===== src/rtl/mdc_pkg.sv =====
// Shared types and defaults for the streaming GCD engine.
package mdc_pkg;

    localparam int MDC_WIDTH = 8;

    typedef enum logic [1:0] {
        IDLE = 2'd0,
        CALC = 2'd1,
        DONE = 2'd2
    } state_e;

endpackage


===== src/rtl/mdc_step.sv =====
// One subtractive-Euclid step: reduces the larger operand or reports the result.
module mdc_step
    import mdc_pkg::*;
#(
    parameter int WIDTH = MDC_WIDTH
) (
    input  logic [WIDTH-1:0] a,
    input  logic [WIDTH-1:0] b,
    output logic [WIDTH-1:0] a_nxt,
    output logic [WIDTH-1:0] b_nxt,
    output logic [WIDTH-1:0] res,
    output logic             done,
    output logic             zero
);

    always_comb begin
        a_nxt = a;
        b_nxt = b;
        res   = a | b;
        done  = 1'b0;
        zero  = 1'b0;
        if (a == '0 || b == '0) begin
            done = 1'b1;
            zero = (a == '0) && (b == '0);
        end else if (a == b) begin
            done = 1'b1;
            res  = a;
        end else if (a > b) begin
            a_nxt = a - b;
        end else begin
            b_nxt = b - a;
        end
    end

endmodule


===== src/rtl/mdc_stream.sv =====
// Handshaked GCD engine: accept a pair, iterate one Euclid step per clock, hold result.
// Optional CALC-cycle counter on cyc_o when MDC_CYCLE_CNT_EN is defined.
module mdc_stream
    import mdc_pkg::*;
#(
    parameter int WIDTH = MDC_WIDTH,
    parameter int CNT_W = WIDTH
) (
    input  logic             clk_i,
    input  logic             rst_i,
    input  logic             in_valid_i,
    output logic             in_ready_o,
    input  logic [WIDTH-1:0] dtx_i,
    input  logic [WIDTH-1:0] dty_i,
    output logic             out_valid_o,
    input  logic             out_ready_i,
    output logic [WIDTH-1:0] dt_o,
    output logic             zero_o
`ifdef MDC_CYCLE_CNT_EN
    ,
    output logic [CNT_W-1:0] cyc_o
`endif
);

    if (WIDTH < 2 || CNT_W < 1) begin : g_bad_cfg
        $error("mdc_stream: WIDTH must be >= 2 and CNT_W >= 1");
    end

    state_e           state_q, state_d;
    logic [WIDTH-1:0] a_q, b_q, dt_q;
    logic             zero_q;
    logic             in_ready_q, in_ready_d;
    logic             out_valid_q, out_valid_d;
    logic             accept;

    logic [WIDTH-1:0] step_a, step_b, step_res;
    logic             step_done, step_zero;

    mdc_step #(.WIDTH(WIDTH)) u_step (
        .a     (a_q),
        .b     (b_q),
        .a_nxt (step_a),
        .b_nxt (step_b),
        .res   (step_res),
        .done  (step_done),
        .zero  (step_zero)
    );

    assign accept = in_valid_i && in_ready_q;

    always_ff @(posedge clk_i) begin
        if (rst_i) begin
            state_q     <= IDLE;
            in_ready_q  <= 1'b0;
            out_valid_q <= 1'b0;
        end else begin
            state_q     <= state_d;
            in_ready_q  <= in_ready_d;
            out_valid_q <= out_valid_d;
        end
    end

    always_comb begin
        state_d = state_q;
        unique case (state_q)
            IDLE:    if (accept)      state_d = CALC;
            CALC:    if (step_done)   state_d = DONE;
            DONE:    if (out_ready_i) state_d = IDLE;
            default:                  state_d = IDLE;
        endcase
    end

    // Handshake flags are decoded from the next state so they leave a flop.
    always_comb begin
        in_ready_d  = (state_d == IDLE);
        out_valid_d = (state_d == DONE);
    end

    always_ff @(posedge clk_i) begin
        if (rst_i) begin
            a_q    <= '0;
            b_q    <= '0;
            dt_q   <= '0;
            zero_q <= 1'b0;
        end else if (accept) begin
            a_q <= dtx_i;
            b_q <= dty_i;
        end else if (state_q == CALC) begin
            a_q <= step_a;
            b_q <= step_b;
            if (step_done) begin
                dt_q   <= step_res;
                zero_q <= step_zero;
            end
        end
    end

`ifdef MDC_CYCLE_CNT_EN
    logic [CNT_W-1:0] cnt_q;

    // Counts every CALC cycle including the exit one, so it equals k at DONE.
    always_ff @(posedge clk_i) begin
        if (rst_i || accept)
            cnt_q <= '0;
        else if (state_q == CALC && cnt_q != {CNT_W{1'b1}})
            cnt_q <= cnt_q + 1'b1;
    end

    assign cyc_o = cnt_q;
`endif

    assign in_ready_o  = in_ready_q;
    assign out_valid_o = out_valid_q;
    assign dt_o        = dt_q;
    assign zero_o      = zero_q;

endmodule


===== config.mk =====
export PLATFORM = ihp-sg13g2
export DESIGN_NAME = mdc_stream
export DESIGN_NICKNAME = d
export VERILOG_FILES = /design/src/rtl/mdc_pkg.sv /design/src/rtl/mdc_step.sv /design/src/rtl/mdc_stream.sv
export SDC_FILE = /design/constraint.sdc
export NUM_CORES = 1
export LEC_CHECK = 0
export ABC_AREA = 1
export BUFFER_PORTS_ARGS = -buffer_cell sg13g2_buf_4
export CAP_MARGIN = 5
export CORE_MARGIN = 24
export CORE_UTILIZATION = 35
export CTS_CLUSTER_SIZE = 7
export DETAILED_ROUTE_END_ITERATION = 16
export PLACE_DENSITY = 0.49
export REMOVE_ABC_BUFFERS = 1
export SYNTH_ARGS = -nofsm -noshare
export SYNTH_HDL_FRONTEND = slang
export SYNTH_SLANG_ARGS = --single-unit

===== constraint.sdc =====
create_clock -name clk_i -period 2.2 [get_ports clk_i]
set_input_delay 0.22 -clock clk_i [delete_from_list [all_inputs] [get_ports clk_i]]
set_output_delay 0.22 -clock clk_i [all_outputs]
set_load 0.05 [all_outputs]

==> run_results.csv, run 1 <==
group,metric,value,unit
grt,grt_pass1_vias,1914,
setup_path,crit_path_end_kind,"register",
layout,nFillCells,653,
setup_path,path_class,"reg2reg",
setup_path,critPathSlowestCell,"dfrbpq_1",
pwr,p_total,0.002120,W
worst_hold_path,hold_depth,2,
timing,setup_tns,0,ns
timing,skew,0.007584,ns
worst_hold_path,hp-start,"rst_i",
setup_path,cp.arrival,1.98,ns
layout,utilization,0.4289,
die,ioPinCount,31,
timing,fin_crit,1.899,ns
die,start_util,0.3597,
die,taps,0,
placement,port_buffers,30,
setup_path,cp.required,2.28,ns
setup_path,cp-start-kind,"register",
timing,hold_ws,0.1711,ns
clocking,cts.path.max_buffers,2,
setup_path,critPathBufInv,1,
worst_hold_path,hold_class,"in2reg",
synthesis,synth_largest_area_cell,"dfrbpq_1",
die,dieArea,22170,sq um
setup_path,worstPathMaxFanout,8,
timing,fmax,526.6,MHz
grt,grt_pass1_wl,11990,microns
run,drv_cap,0,
clocking,hold_buffers,0,
routing,drc,0,
grt,gr-total-overflow,0,
pwr,switching_share,0.3772,
pwr,combPwrFrac,0.472,
setup_path,cp_slowest_stage_delay,0.27,ns
synthesis,ys.flop_type,"dfrbpq_1",
timing,fin_crit_sh,0.8632,
routing,vias_per_cell,5.280,
pwr,p_per_area,498.9,nW/um^2
routing,wl_per_cell,21.89,microns
layout,drive_above_1_share,0.1705,
routing,first_iter_violations,72,
timing,final_max_slew_viol_count,0,
setup_path,reg2reg_slack,0.30,ns
pwr,internal-power,0.001320,W
placement,gp_congestion,0.5061,
pwr,ir_drop,3.482,mV
setup_path,path_delay_family,"simple AND/OR/NAND/NOR gates",
layout,antennaDiodeCount,0,
grt,metal4_usage,0,
clocking,clock_sinks,28,
die,die_h,148.9,microns
clocking,h-tree-depth,2,
layout,nNetsFinal,368,
synthesis,yosysWarnings,1,
outcome,status,"completed",
synthesis,synth.cell_area,3563,sq um
grt,grt_use_metal3,0.08344,
synthesis,synth.distinct_cells,28,
routing,wirelength,7575,microns
grt,groute.usage.overall,0.04832,
setup_path,rr_endpoint,"b_q[1]$_SDFFE_PP0P_",
synthesis,synthTopCellsByArea,"dfrbpq_1 38%, nand2_1 9.4%, nor2_1 9.2%, nand2_2 5.5%, a21oi_1 4.8%",
grt,antenna_found_initial,0,
pwr,p_leak,365.9,nW
timing,rsz0062_at_grt,"false",
clocking,cts_resized,0,
pwr,power_frac_seq,0.432,
die,rows,26,
timing,hold_viol,0,
grt,metal2_usage,0.1127,
clocking,cts_made_buffers,5,
synthesis,avgSynthCellArea,12.77,sq um
synthesis,netlist_instances,279,
routing,ant_nets,0,
pwr,p_sw,0.0007997,W
synthesis,yosysSeqAreaShare,0.3849,
synthesis,ys_ff_latch,28,
routing,dr.pass1.iters,4,
layout,layout_common_cells,"46 x nand2_1, 45 x nor2_1, 35 x buf_4",
grt,busiest_layer,"Metal2",
die,die_w,148.9,microns
clocking,clkLatencyLatePin,0.20,ns
pwr,pwr-share-clk,0.096,
clocking,root_buffer,"buf_4",
timing,tightest_slew,0.2366,ns
clocking,clkTransAtPathRegs,0.06,ns
setup_path,reg2regPathDepth,11,
timing,setup_violations,0,
timing,maxSlewHeadroom,0.9057,
synthesis,synth_top_area_share,0.3849,
grt,grt_max_degree,9,
die,core_area,9907,sq um
placement,dp_hpwl,6180,microns
layout,area.growth.synth_to_final,19.25,%
clocking,cts_setup_buffers,0,
clocking,tritoncts,"done",
worst_hold_path,min_to,"zero_o$_SDFFE_PP0P_",
setup_path,crit_chain,"xor2_1 > nor2_2 > nand4_1 > nand3_1 > nor2b_1 > nand3_1 > nand2_2 > buf_1 > nand2_1 > nand2_1 > nor2_1",
layout,final_common_cell,"nand2_1",
routing,vias,1827,
timing,drv_fanout,0,
setup_path,r2r_start,"a_q[2]$_SDFFE_PP0P_",
state kept, by name, indices dropped and copies added (netlist names):
name and count:
dt_o 8, b_q 8, zero_o 1, state_q 2, in_ready_o 1, a_q 8
routing by layer:
metal | up-vias | wire [microns]
Metal1 | 1032 | -
Metal2 | 789 | 3972
Metal3 | 6 | 3537
Metal4 | 0 | 64
Metal5 | - | 0
cells in the mapped netlist (3+ instances only):
library cell  instances
nor4_1                5
nand3_1              19
nor3_1               11
nand2_2              18
xnor2_1               3
a21oi_1              19
nor2_1               45
nor2b_1               9
buf_4                 3
xor2_1                4
dfrbpq_1             28
inv_1                22
o21ai_1              13
nand3b_1              3
nand2_1              46
a22oi_1               4
nand2b_1             10
worst max path at each step:
| stage | cells after the start | start | endpoint |
|---|---|---|---|
| 5_1_grt | 11 | a_q[2]$_SDFFE_PP0P_ | b_q[1]$_SDFFE_PP0P_ |
| 3_5_place_dp | 11 | a_q[2]$_SDFFE_PP0P_ | b_q[3]$_SDFFE_PP0P_ |
| 2_1_floorplan | 6 | in_ready_o$_SDFF_PP0_ | zero_o$_SDFFE_PP0P_ |
| 6_report | 11 | a_q[2]$_SDFFE_PP0P_ | b_q[1]$_SDFFE_PP0P_ |
| 4_1_cts | 11 | a_q[2]$_SDFFE_PP0P_ | b_q[1]$_SDFFE_PP0P_ |
| 3_3_place_gp | 11 | a_q[2]$_SDFFE_PP0P_ | b_q[3]$_SDFFE_PP0P_ |
power by group through the flow:
stage          Sequential (W)  Clock (W)  Combinational (W)
2_1_floorplan        0.000958          0           0.000706
3_3_place_gp         0.000933          0            0.00101
3_5_place_dp         0.000931          0            0.00100
4_1_cts              0.000920   0.000209            0.00101
5_1_grt              0.000933   0.000232            0.00112
6_report             0.000917   0.000202            0.00100
cells by family after synthesis:
logic type	after synthesis	synth area share
and+or+nand+nor	175	0.4201
AOI/OAI and AO/OA	37	0.09721
buffers and inverters	31	0.06721
DFF	28	0.3849
xor gates and xnor gates	7	0.02851
other	1	0.002037
through the flow:
stage | cells | instance area (sq um) | setup WS, ns
after floorplan | 299 | 3654 | 0.8229
after global placement | 341 | 4177 | 0.2698
after detailed placement | 341 | 4177 | 0.3341
after CTS | 346 | 4249 | 0.3079
after global routing | 346 | 4249 | 0.08213
final | 346 | 4249 | 0.3010
area by class of cell:
cell class / instances / area (sq um) / area share
Inverter: 24 / 134.3 / 0.03160
Timing Repair Buffer: 42 / 522.5 / 0.1230
Sequential cell: 28 / 1372 / 0.3228
Tie cell: 28 / 203.2 / 0.04782
Clock buffer: 5 / 72.58 / 0.01708
Multi-Input combinational cell: 219 / 1945 / 0.4577
worst register-to-register path, delay by kind of cell (launching register included):
| family | cells | stage delay (ns) |
|---|---|---|
| simple gates | 9 | 1.04 |
| flops | 1 | 0.27 |
| buf+inv | 1 | 0.22 |
| xor+xnor | 1 | 0.26 |
No activity file was read; power rests on OpenSTA's default activity.
==> run 2: changes to the inputs <==
==> constraint.sdc (replaced) <==
create_clock -name clk_i -period 1.8 [get_ports clk_i]
set_input_delay 0.18 -clock clk_i [delete_from_list [all_inputs] [get_ports clk_i]]
set_output_delay 0.18 -clock clk_i [all_outputs]
set_load 0.05 [all_outputs]
==> run_results.csv, run 2 (synthesis gave the netlist of run 1 again) <==
group,metric,value,unit
outcome,status,"completed",
layout,area.growth.synth_to_final,22.10,%
setup_path,critPathSlowestCell,"dfrbpq_2",
timing,setup_tns,0,ns
clocking,tritoncts,"done",
pwr,p_per_area,603.7,nW/um^2
setup_path,reg2regPathDepth,12,
layout,nNetsFinal,378,
setup_path,crit_chain,"xnor2_1 > inv_1 > nor4_1 > nand4_1 > nand3_1 > nor2b_1 > nand2_2 > nand2_2 > buf_2 > nand2_1 > nand2_1 > nor2_1",
pwr,p_leak,358.8,nW
clocking,h-tree-depth,2,
grt,antenna_found_initial,0,
clocking,clkTransAtPathRegs,0.07,ns
setup_path,path_delay_family,"simple AND/OR/NAND/NOR gates",
clocking,clkLatencyLatePin,0.21,ns
clocking,cts.path.max_buffers,2,
timing,setup_violations,0,
grt,grt_max_degree,9,
routing,drc,0,
die,dieArea,22170,sq um
setup_path,cp-start-kind,"register",
run,drv_cap,0,
setup_path,reg2reg_slack,0.22,ns
setup_path,cp.arrival,1.66,ns
timing,final_max_slew_viol_count,0,
routing,metal3_wirelength,3540,microns
timing,fmax,632.4,MHz
setup_path,cp.depth,12,
routing,first_iter_violations,97,
setup_path,setup.worst_path.start,"a_q[1]$_SDFFE_PP0P_",
timing,tightest_slew,0.2305,ns
placement,post-place-ws,0.1239,ns
layout,antennaDiodeCount,0,
clocking,cts_made_buffers,5,
grt,groute.usage.overall,0.04928,
die,rows,26,
placement,dp_hpwl,6314,microns
timing,maxSlewHeadroom,0.9081,
routing,vias,1870,
layout,final_common_cell,"nand2_1",
grt,grt_pass1_vias,1890,
setup_path,rr_endpoint,"a_q[2]$_SDFFE_PP0P_",
layout,layout_common_cells,"46 x nand2_1, 45 x nor2_1, 35 x buf_4",
setup_path,path_class,"reg2reg",
timing,rsz0062_at_grt,"false",
routing,wirelength,7633,microns
routing,routed.top_layer,"Metal4",
routing,wl_per_cell,21.44,microns
pwr,ir_drop,5.067,mV
worst_hold_path,hold_class,"in2reg",
routing,ant_nets,0,
routing,vias_per_cell,5.253,
grt,gr-total-overflow,0,
timing,fin_crit_sh,0.8785,
routing,drt-metal2-wl,4002,microns
setup_path,crit_path_end,"a_q[2]$_SDFFE_PP0P_",
die,die_w,148.9,microns
setup_path,critPathBufInv,2,
clocking,clock_sinks,28,
setup_path,cp_slowest_stage_delay,0.23,ns
timing,fin_crit,1.581,ns
setup_path,crit_path_end_kind,"register",
die,core_area,9907,sq um
clocking,root_buffer,"buf_4",
die,taps,0,
setup_path,r2r_start,"a_q[1]$_SDFFE_PP0P_",
timing,finalWorstSetupSlack,0.2187,ns
setup_path,cp.required,1.88,ns
routing,dr.pass1.iters,4,
layout,drive_above_1_share,0.1938,
die,die_h,148.9,microns
timing,hold_viol,0,
timing,drv_fanout,0,
routing,routed-wl-metal4,89,microns
placement,gp_congestion,0.4997,
placement,port_buffers,30,
die,ioPinCount,31,
setup_path,worstPathMaxFanout,8,
grt,grt_pass1_wl,12050,microns
die,start_util,0.3597,
timing,skew,0.01743,ns
## run 2: layout make-up
cell class / count / area, sq um
fillers: 666 / 5556
tie cells: 28 / 203.2
clock buffers: 5 / 72.58
multi-input cells: 219 / 1960
inverters: 24 / 134.3
flip-flops and latches: 28 / 1381
repair buffers: 52 / 600.6
## run 2: routing by layer
| layer | vias up | track usage |
|---|---|---|
| Metal1 | 1054 | - |
| Metal2 | 789 | 0.1161 |
| Metal3 | 27 | 0.08424 |
| Metal4 | 0 | 0 |
| Metal5 | - | 0 |
## run 2: power breakdown
group | internal (W) | switching, W | total (W)
registers | 0.00102 | 0.0000840 | 0.00111
logic | 0.000515 | 0.000756 | 0.00127
clock network | 0.000103 | 0.000144 | 0.000248
total | 0.00164 | 0.000984 | 0.00263
## run 2: what timing repair did
| action | CTS | global route |
|---|---|---|
| hold endpoints to repair | 0 | 0 |
| endpoints found under the setup margin | 0 | 13 |
| hold buffers | 0 | 0 |
| gates resized for setup | 0 | 9 |
| setup buffers | 0 | 1 |
## run 2: worst reg2reg max path, stage by stage, from the launching register on
cell and delay (ns):
dfrbpq_2 0.23, xnor2_1 0.16, inv_1 0.08, nor4_1 0.14, nand4_1 0.19, nand3_1 0.09
nor2b_1 0.09, nand2_2 0.07, nand2_2 0.10, buf_2 0.15, nand2_1 0.05, nand2_1 0.05
nor2_1 0.05
## run 2: worst min-delay path by stage
stage                              from                   to  depth (start not counted)
floorplan                         rst_i  a_q[0]$_SDFFE_PP0P_                          1
global placement    zero_o$_SDFFE_PP0P_  zero_o$_SDFFE_PP0P_                          2
detailed placement  zero_o$_SDFFE_PP0P_  zero_o$_SDFFE_PP0P_                          2
CTS                               rst_i  a_q[0]$_SDFFE_PP0P_                          2
global route                      rst_i  a_q[0]$_SDFFE_PP0P_                          2
finish                            rst_i  a_q[0]$_SDFFE_PP0P_                          2
## run 2: through the flow
step	total power, W	instances	util	instance area, sq um	hold slack (ns)
final	0.002627	356	0.4392	4351	0.1155
after global routing	0.002833	356	0.4392	4351	0.1052
after CTS	0.002631	355	0.4357	4316	0.1087
after detailed placement	0.002382	350	0.4284	4244	0.2973
after global placement	0.002386	350	0.4284	4244	0.3027
after floorplan	0.002034	299	-	3654	0.2327
